### config.mk
export PLATFORM = asap7
export DESIGN_NAME = muldiv_unit
export DESIGN_NICKNAME = d
export VERILOG_FILES = /design/src/rtl/muldiv_pkg.sv /design/src/rtl/muldiv_negate.sv /design/src/rtl/muldiv_unit.sv
export SDC_FILE = /design/constraint.sdc
export NUM_CORES = 1
export LEC_CHECK = 0
export BUFFER_PORTS_ARGS = -buffer_cell BUFx2_ASAP7_75t_R
export CORE_ASPECT_RATIO = 1.25
export CORE_MARGIN = 3
export CORE_UTILIZATION = 40
export CORNER = TC
export CTS_CLUSTER_DIAMETER = 25
export CTS_CLUSTER_SIZE = 8
export DETAILED_ROUTE_END_ITERATION = 12
export PLACE_DENSITY_LB_ADDON = 0.08
export REMOVE_ABC_BUFFERS = 1
export SLEW_MARGIN = 20
export SYNTH_ARGS = -nofsm -noshare
export SYNTH_HDL_FRONTEND = slang
export SYNTH_SLANG_ARGS = --single-unit
### constraint.sdc
# times in ps, capacitances in fF
create_clock -name clk -period 926 [get_ports clk]
set_input_delay 46.3 -clock clk [delete_from_list [all_inputs] [get_ports clk]]
set_output_delay 46.3 -clock clk [all_outputs]
set_load 5 [all_outputs]
### src/rtl/muldiv_pkg.sv
// Shared types for the iterative multiply/divide unit: operation encoding,
// FSM states and small operation-class predicates.
package muldiv_pkg;

  typedef enum logic [2:0] {
    OP_MULT  = 3'd0,
    OP_MULTU = 3'd1,
    OP_DIV   = 3'd2,
    OP_DIVU  = 3'd3,
    OP_MADD  = 3'd4,
    OP_MADDU = 3'd5,
    OP_MSUB  = 3'd6,
    OP_MSUBU = 3'd7
  } op_e;

  typedef enum logic [1:0] {
    IDLE = 2'd0,
    CALC = 2'd1,
    FIX  = 2'd2,
    DONE = 2'd3
  } state_e;

  function automatic logic is_signed(input op_e op);
    return (op == OP_MULT) || (op == OP_DIV) || (op == OP_MADD) || (op == OP_MSUB);
  endfunction

  function automatic logic is_div(input op_e op);
    return (op == OP_DIV) || (op == OP_DIVU);
  endfunction

  function automatic logic is_madd(input op_e op);
    return (op == OP_MADD) || (op == OP_MADDU);
  endfunction

  function automatic logic is_msub(input op_e op);
    return (op == OP_MSUB) || (op == OP_MSUBU);
  endfunction

endpackage

### src/rtl/muldiv_negate.sv
// Conditional two's complement: dout = neg ? -din : din.
module muldiv_negate #(
  parameter int W = 32
) (
  input  logic         neg,
  input  logic [W-1:0] din,
  output logic [W-1:0] dout
);

  assign dout = neg ? (~din + W'(1)) : din;

endmodule

### src/rtl/muldiv_unit.sv
// Iterative multiply/divide unit: WIDTH-cycle shift-add multiplier and
// restoring divider with MADD/MSUB accumulation into a HI/LO write packet.
module muldiv_unit
  import muldiv_pkg::*;
#(
  parameter int WIDTH = 32
) (
  input  logic             clk,
  input  logic             rst,
  input  logic             start_i,
  input  logic [2:0]       op_i,
  input  logic [WIDTH-1:0] a_i,
  input  logic [WIDTH-1:0] b_i,
  input  logic [WIDTH-1:0] hi_i,
  input  logic [WIDTH-1:0] lo_i,
  input  logic             cancel_i,
  output logic             busy_o,
  output logic             done_o,
  output logic             whilo_o,
  output logic [WIDTH-1:0] hi_o,
  output logic [WIDTH-1:0] lo_o,
  output logic [1:0]       dbg_state
);

  localparam int CW = $clog2(WIDTH + 1);

  // Handshake: a request (start_i) is taken on a rising edge only when the
  // unit is IDLE or DONE and cancel_i is low; busy_o is the not-ready
  // indication, and done_o/whilo_o form a one-cycle valid with no back-pressure.

  state_e               state, state_n;
  op_e                  op_in, op_q;
  logic                 accept;
  logic                 sign_in, sign_q;
  logic                 sa_q, sb_q, dz_q;
  logic [WIDTH-1:0]     mag_a, mag_b;
  logic [WIDTH-1:0]     opnd_q, raw_a_q;
  logic [2*WIDTH-1:0]   hilo_q, acc_q;
  logic [WIDTH:0]       rem_q;
  logic [CW-1:0]        cnt_q;

  logic [WIDTH:0]       mul_sum;
  logic [2*WIDTH-1:0]   mul_next;
  logic [WIDTH:0]       div_shift, div_rem_next;
  logic                 div_ge;
  logic [WIDTH-1:0]     div_quo_next;

  logic [2*WIDTH-1:0]   prod_fix;
  logic [WIDTH-1:0]     quo_fix, rem_fix;
  logic [2*WIDTH-1:0]   result;

  assign op_in   = op_e'(op_i);
  assign sign_in = is_signed(op_in);

  muldiv_negate #(.W(WIDTH)) u_neg_a (
    .neg  (sign_in & a_i[WIDTH-1]),
    .din  (a_i),
    .dout (mag_a)
  );

  muldiv_negate #(.W(WIDTH)) u_neg_b (
    .neg  (sign_in & b_i[WIDTH-1]),
    .din  (b_i),
    .dout (mag_b)
  );

  // ---------------- FSM ----------------
  assign accept = start_i && !cancel_i && ((state == IDLE) || (state == DONE));

  always_ff @(posedge clk) begin
    if (rst) state <= IDLE;
    else     state <= state_n;
  end

  always_comb begin
    state_n = state;
    busy_o  = 1'b0;
    done_o  = 1'b0;
    case (state)
      IDLE: if (accept) state_n = CALC;
      CALC: begin
        busy_o = 1'b1;
        if (cnt_q == CW'(1)) state_n = FIX;
      end
      FIX: begin
        busy_o  = 1'b1;
        state_n = DONE;
      end
      DONE: begin
        done_o  = 1'b1;
        state_n = accept ? CALC : IDLE;
      end
      default: state_n = IDLE;
    endcase
    if (cancel_i) state_n = IDLE;
  end

  assign whilo_o   = done_o;
  assign dbg_state = state;

  // ---------------- iteration steps ----------------
  // Multiply: acc holds {partial product, remaining multiplier bits}.
  assign mul_sum  = {1'b0, acc_q[2*WIDTH-1:WIDTH]} +
                    (acc_q[0] ? {1'b0, opnd_q} : {(WIDTH+1){1'b0}});
  assign mul_next = {mul_sum, acc_q[WIDTH-1:1]};

  // Divide: acc[WIDTH-1:0] shifts dividend bits out and quotient bits in.
  assign div_shift    = {rem_q[WIDTH-1:0], acc_q[WIDTH-1]};
  assign div_ge       = div_shift >= {1'b0, opnd_q};
  assign div_rem_next = div_ge ? (div_shift - {1'b0, opnd_q}) : div_shift;
  assign div_quo_next = {acc_q[WIDTH-2:0], div_ge};

  // ---------------- sign fix and accumulate ----------------
  muldiv_negate #(.W(2*WIDTH)) u_neg_prod (
    .neg  (sign_q & (sa_q ^ sb_q)),
    .din  (acc_q),
    .dout (prod_fix)
  );

  muldiv_negate #(.W(WIDTH)) u_neg_quo (
    .neg  (sign_q & (sa_q ^ sb_q)),
    .din  (acc_q[WIDTH-1:0]),
    .dout (quo_fix)
  );

  muldiv_negate #(.W(WIDTH)) u_neg_rem (
    .neg  (sign_q & sa_q),
    .din  (rem_q[WIDTH-1:0]),
    .dout (rem_fix)
  );

  always_comb begin
    result = prod_fix;
    if (is_div(op_q)) begin
      // Divide by zero reports the untouched dividend, not its magnitude.
      if (dz_q) result = {raw_a_q, {WIDTH{1'b1}}};
      else      result = {rem_fix, quo_fix};
    end else if (is_madd(op_q)) begin
      result = hilo_q + prod_fix;
    end else if (is_msub(op_q)) begin
      result = hilo_q - prod_fix;
    end
  end

  // ---------------- datapath registers ----------------
  always_ff @(posedge clk) begin
    if (rst) begin
      op_q    <= OP_MULT;
      sign_q  <= 1'b0;
      sa_q    <= 1'b0;
      sb_q    <= 1'b0;
      dz_q    <= 1'b0;
      opnd_q  <= '0;
      raw_a_q <= '0;
      hilo_q  <= '0;
      acc_q   <= '0;
      rem_q   <= '0;
      cnt_q   <= '0;
      hi_o    <= '0;
      lo_o    <= '0;
    end else if (accept) begin
      op_q    <= op_in;
      sign_q  <= sign_in;
      sa_q    <= a_i[WIDTH-1];
      sb_q    <= b_i[WIDTH-1];
      dz_q    <= (b_i == '0);
      raw_a_q <= a_i;
      hilo_q  <= {hi_i, lo_i};
      opnd_q  <= is_div(op_in) ? mag_b : mag_a;
      acc_q   <= is_div(op_in) ? {{WIDTH{1'b0}}, mag_a} : {{WIDTH{1'b0}}, mag_b};
      rem_q   <= '0;
      cnt_q   <= CW'(WIDTH);
    end else if (cancel_i) begin
      cnt_q <= '0;
    end else if (state == CALC) begin
      cnt_q <= cnt_q - CW'(1);
      if (is_div(op_q)) begin
        acc_q <= {acc_q[2*WIDTH-1:WIDTH], div_quo_next};
        rem_q <= div_rem_next;
      end else begin
        acc_q <= mul_next;
      end
    end else if (state == FIX) begin
      {hi_o, lo_o} <= result;
    end
  end

endmodule

# Yosys cells after proc, flatten, opt, wreduce, memory -nomap -nowiden
# Cells that the tools add are included.
# totals
register_bits,303
in_bits,135
out_inout_bits,69
word_cells,109
# op_classes
add_sub_neg,10
n_lt_le_gt_ge,1
n_eq_ne,18
n_mux,26
bitwise,13
reduce_logical,25
# ops
op,count
$mux W64,9
$mux W32,8
$add A32 B1 Y32 const B,4
$not A32 Y32,4
$add A64 B1 Y64 const B,1
$add A64 B64 Y64,1
$not A64 Y64,1
$sub A64 B64 Y64,1
$add A32 B32 Y33,1
$ge A33 B32 Y1,1
$logic_not A32 Y1,1
$sub A32 B32 Y32,1
$eq A3 B3 Y1 const B,6
$mux W6,3
$eq A3 B2 Y1 const B,4
$logic_or A1 B1 Y1,8
$pmux W2 S4,1
$eq A6 B1 Y1 const B,1
$ne A2 B2 Y1 const B,3
$reduce_and A3 Y1,2
$reduce_or A2 Y1,3
$sub A6 B1 Y6 const B,1
$and A1 B1 Y1,4
$eq A2 B2 Y1 const B,2
15 further kinds,22

# Depth between registers and ports, before layout
# logic_depth
depth_word,8
mapped_depth,20
depth_no_buf,18

# Cells and area by module
# From an unflattened synthesis, not the netlist that was laid out.
# hier_totals
hier_cells,4717
area_unflattened_um2,548.718
# modules_own_cells
mod,instances,cells_each,area_each_um2,seq_area_each_um2
muldiv_unit,1,4036,467.347,87.772
muldiv_negate at u_neg_a ...,4,108,13.151,0.000
muldiv_negate at u_neg_prod,1,249,28.766,0.000

# Least setup slack after synthesis
# Ideal clock, no wire load.
# synth_path
path_type,reg-to-reg
startpoint,reg sa_q
endpoint,reg hi_o[14]
setup_time_ps,6.8
arrival_time_ps,725.5
required_ps,919.2
setup_slack_ps,193.7
stages_incl_launch_ff,21
path_buffers,2
synth_period_minus_slack_ps,732.3
cell_sequence,DFFHQNx1 > XNOR2x2 > BUFx2 > BUFx2 > OR3x1 > XNOR2x2 > FAx1 > OA211x2 > OR3x1 > AO221x1 > AO22x1 > AO211x2 > AOI21x1 > AO21x1 > AO21x1 > AO211x2 > AO21x1 > XNOR2x2 > AO221x1 > AO221x1 > OA211x2
# synth_via
elab_chain_cells,7
elab_cells_between_ends,11
cone_classes,add/sub (2); mux (6); bitwise (3)
# synth_rtl
item,line_no,text
start: declaration,muldiv_unit.sv:35,"logic sa_q, sb_q, dz_q;"
start signal: assignment,muldiv_unit.sv:164,sa_q <= a_i[WIDTH-1];
$xor A1 B1 Y1,muldiv_unit.sv:115,".neg (sign_q & (sa_q ^ sb_q)),"
$and A1 B1 Y1,muldiv_unit.sv:115,
$mux W64,muldiv_negate.sv:10,assign dout = neg ? (~din + W'(1)) : din;
$sub A64 B64 Y64,muldiv_unit.sv:141,result = hilo_q - prod_fix;
$mux W64,muldiv_unit.sv:140,end else if (is_msub(op_q)) begin
$mux W64,muldiv_unit.sv:138,end else if (is_madd(op_q)) begin
$mux W64 *,muldiv_unit.sv:134,if (is_div(op_q)) begin
end signal: assignment,muldiv_unit.sv:184,"{hi_o, lo_o} <= result;"
end: declaration,muldiv_unit.sv:20,"output logic [WIDTH-1:0] hi_o,"
# Mark *: on every way between the ends. The rest lies on a longest branch, timed or not.
# A chain may end at the register's enable or synchronous reset.

# Worst setup path after layout
# layout_path
startpoint,reg acc_q[10]
endpoint,reg hi_o[29]
# layout_via
elab_chain_cells,7
elab_cells_between_ends,8
cone_classes,add/sub (3); mux (4); bitwise (1)
# layout_rtl
item,line_no,text
start: declaration,muldiv_unit.sv:38,"logic [2*WIDTH-1:0] hilo_q, acc_q;"
start signal: assignment,muldiv_unit.sv:170,"acc_q <= is_div(op_in) ? {{WIDTH{1'b0}}, mag_a} : {{WIDTH{1'b0}}, mag_b};"
start signal: assignment,muldiv_unit.sv:178,"acc_q <= {acc_q[2*WIDTH-1:WIDTH], div_quo_next};"
start signal: assignment,muldiv_unit.sv:181,acc_q <= mul_next;
$not A64 Y64,muldiv_negate.sv:10,
$add A64 B1 Y64,muldiv_negate.sv:10,
$mux W64 *,muldiv_negate.sv:10,
$sub A64 B64 Y64,muldiv_unit.sv:141,
$mux W64,muldiv_unit.sv:140,
$mux W64 *,muldiv_unit.sv:138,
$mux W64 *,muldiv_unit.sv:134,
# Marks and branches as above.

==> metrics.txt <==
GR Util All Layers about 11%; Arr. time, crit path between 800 and 900 ps; Syn-to-layout area delta 6.277%; combinational family with the most area after synthesis compound AO/OA/AOI/OAI gates; CTS H-tree lvls 2; DRC errors left 0; via count between 40000 and 50000; Worst Path Required 1018 ps; Critical Path Max Stage Delay 110 ps; CP endpoint kind flip-flop; DRT M2 WL just over 7000 µm; fin nets between 4000 and 5000; Hold Crit Class input pin to flip-flop; GP Congestion 0.6213; post-layout min period just over 800 ps; Initial Util approximately 40%; worst path cell trace AND4x1 > AND4x1 > AOI21x1 > OR4x1 > AND2x4 > XNOR2x1 > OR4x1 > OA211x2 > OA211x2 > OA211x2 > OR2x2 > OR4x1 > AND3x1 > OA21x2 > OA21x2; delay-heaviest family, CP simple AND/OR/NAND/NOR gates; worst-case clock buffer depth 3; die area 1777 µm²; period utilisation layout between 80% and 90%; root buffer cell BUFx8; post-synthesis cell type count 54; CTS tree built; Ys Warns 1; clock slew at reported path FFs between 10 and 15 ps; die height about 46 µm; sequential-to-total area share from yosys stat about 17%; crit start category flip-flop; M4 wire length 1651 µm; measured slew at the worst slew-check pin 261.6 ps; prevailing post-synth register cell DFFHQNx1; Post-DRT Antenna Nets 0; post-cts resize count 0; synthesis-stage register bit count ~300; IO Port Bufs 203; Mapped Avg Cell Area 0.1181 µm²; hold_buf cts approximately 170; simple-gate share of the synthesized area 27.21%; Post-CTS Setup Inserts 0; crit path max fanout 16; GRT overflow 0; post-synthesis instance total between 4000 and 5000; Max Freq approximately 1.2 GHz; DRT iter0 DRCs ~990; Async SR Flop Fraction 0%; setup TNS 0 ps; maxcap violations 0; # diodes 0; IO Count between 200 and 250; post-synthesis xor/xnor area fraction between 10 and 15%; critical path class flip-flop to flip-flop; LEAKAGE between 0.5 and 0.6 µW; wire length per cell ~3.6 µm; Die X ~38 µm; commonest cells after routing, fill and taps aside 386 x XNOR2x2, 384 x BUFx2, 350 x AO21x1; worst vdd ir between 2 and 2.5 mV; DP Area around 530 µm²; CTS Buf Count 43; complex-gate fraction of the synthesized area a little under a third; Max-Slew Margin vs Limit about 18%; design area 554.7 µm²; worst-skew pair later-pin latency about 100 ps; M3 WL roughly 8700 µm; RSZ-0062 raised after global routing false; post-synthesis adder-cell area fraction approximately 3.3%; share of layout cells above drive strength 1 around half; global-route wire length before repair 24900 µm; Initial DRT Pass Iterations 4; leading cell type in the layout, fill and taps excluded XNOR2x2; worst path bufs/invs 0; status finished, final reports clean; Rows around 150; Final Skew about 13 ps; post-route total power 1685 µW; clock sink count 301; Final setup viols 0; Slew Viols, Final 0; largest net degree at the start of global routing around 120; PwrDens between 3000 and 4000 nW/µm²; Slowest cell on crit path AND4x1; Core Region 1288 µm²; vias in the first global route about 38000; total length of routed wires around 18000 µm; average via count per standard cell between 8 and 9; dpl hpwl approximately 14000 µm; final hold vios 0; synthesized area 521.9 µm²
synth_stat cells (40+ instances only):
library cell	number	area, µm²
XNOR2x2	386	61.91
AO21x1	350	30.62
BUFx2	316	23.04
DFFHQNx1	301	87.77
INVx1	298	13.03
OA211x2	285	33.24
AND2x2	277	24.23
NAND2x1	255	22.31
OA21x2	239	24.39
OR2x2	229	20.03
OR3x1	170	14.87
NOR2x1	161	14.08
AND3x1	160	14.00
MAJx2	127	16.66
AO221x1	102	14.87
AND4x1	98	10.00
OAI21x1	96	11.20
OAI22x1	60	8.748
OR4x1	54	5.511
XOR2x2	53	8.500
AND5x1	50	5.832
AOI21x1	47	5.482
AOI211x1	40	6.998
stage by stage:
step	setup WS, ps	hold WS, ps	utilization, %	std cells
2_1_floorplan	-270.2	41.99	-	4080
3_3_place_gp	142.9	58.64	40.90	4705
3_5_place_dp	136.6	57.79	40.90	4705
4_1_cts	131.6	0.04462	43.04	4933
5_1_grt	107.6	2.608	43.06	4934
6_report	119.9	10.19	43.06	4934
metal layers:
metal,GRT usage [%],vias to the layer above,share of wire (%)
M7,0,-,0
M6,0,2,0
M5,2.017,2,2.5
M4,2.986,239,9.2
M3,23.39,2588,48
M2,26.44,25270,40
M1,-,16080,-
cell type report:
cell class	count	area, µm²
Clock buffer	54	14.00
Clock inverter	3	1.079
Fill cell	6999	733.5
Inverter	299	13.17
Multi-Input combinational cell	3480	395.1
Sequential cell	301	87.83
Tap cell	371	10.82
Timing Repair Buffer	426	32.69
power by group:
part | total, µW | switching (µW) | leakage [µW] | internal [µW]
registers | 453 | 38.2 | 0.0671 | 415
clock network | 510 | 192 | 0.0226 | 317
logic | 722 | 378 | 0.453 | 344
worst reg2reg max path, stage delays in order, from the launching register on:
cell and delay [ps]:
DFFHQNx1 86, AND4x1 73, AND4x1 111, AOI21x1 72, OR4x1 62, AND2x4 30
XNOR2x1 42, OR4x1 57, OA211x2 39, OA211x2 37, OA211x2 40, OR2x2 33
OR4x1 46, AND3x1 21, OA21x2 23, OA21x2 23
worst paths after layout:
check,startpoint,end,slack [ps],cells past startpoint
setup / recovery,acc_q[10],hi_o[29],120,15
hold / removal,rst,lo_o[0],10,4
setup reg to reg,acc_q[10],hi_o[29],120,15
hold reg to reg,hi_o[23],hi_o[23],58,1
registers in the layout (all words and copies together), names as in the netlist:
signal,count
acc_q,64
hilo_q,64
hi_o,32
lo_o,32
opnd_q,32
rem_q,32
raw_a_q,31
cnt_q,6
dbg_state,2
op_q,2
dz_q,1
sa_q,1
sb_q,1
sign_q,1
cell families after synthesis:
family / count (synthesis)
AOI/OAI and AO/OA: 1375
xor gates and xnor gates: 447
and+or+nand+nor: 1528
adders and majority gates: 130
buffers and inverters: 638
DFF: 301
Power figures use the tool's default switching activity.
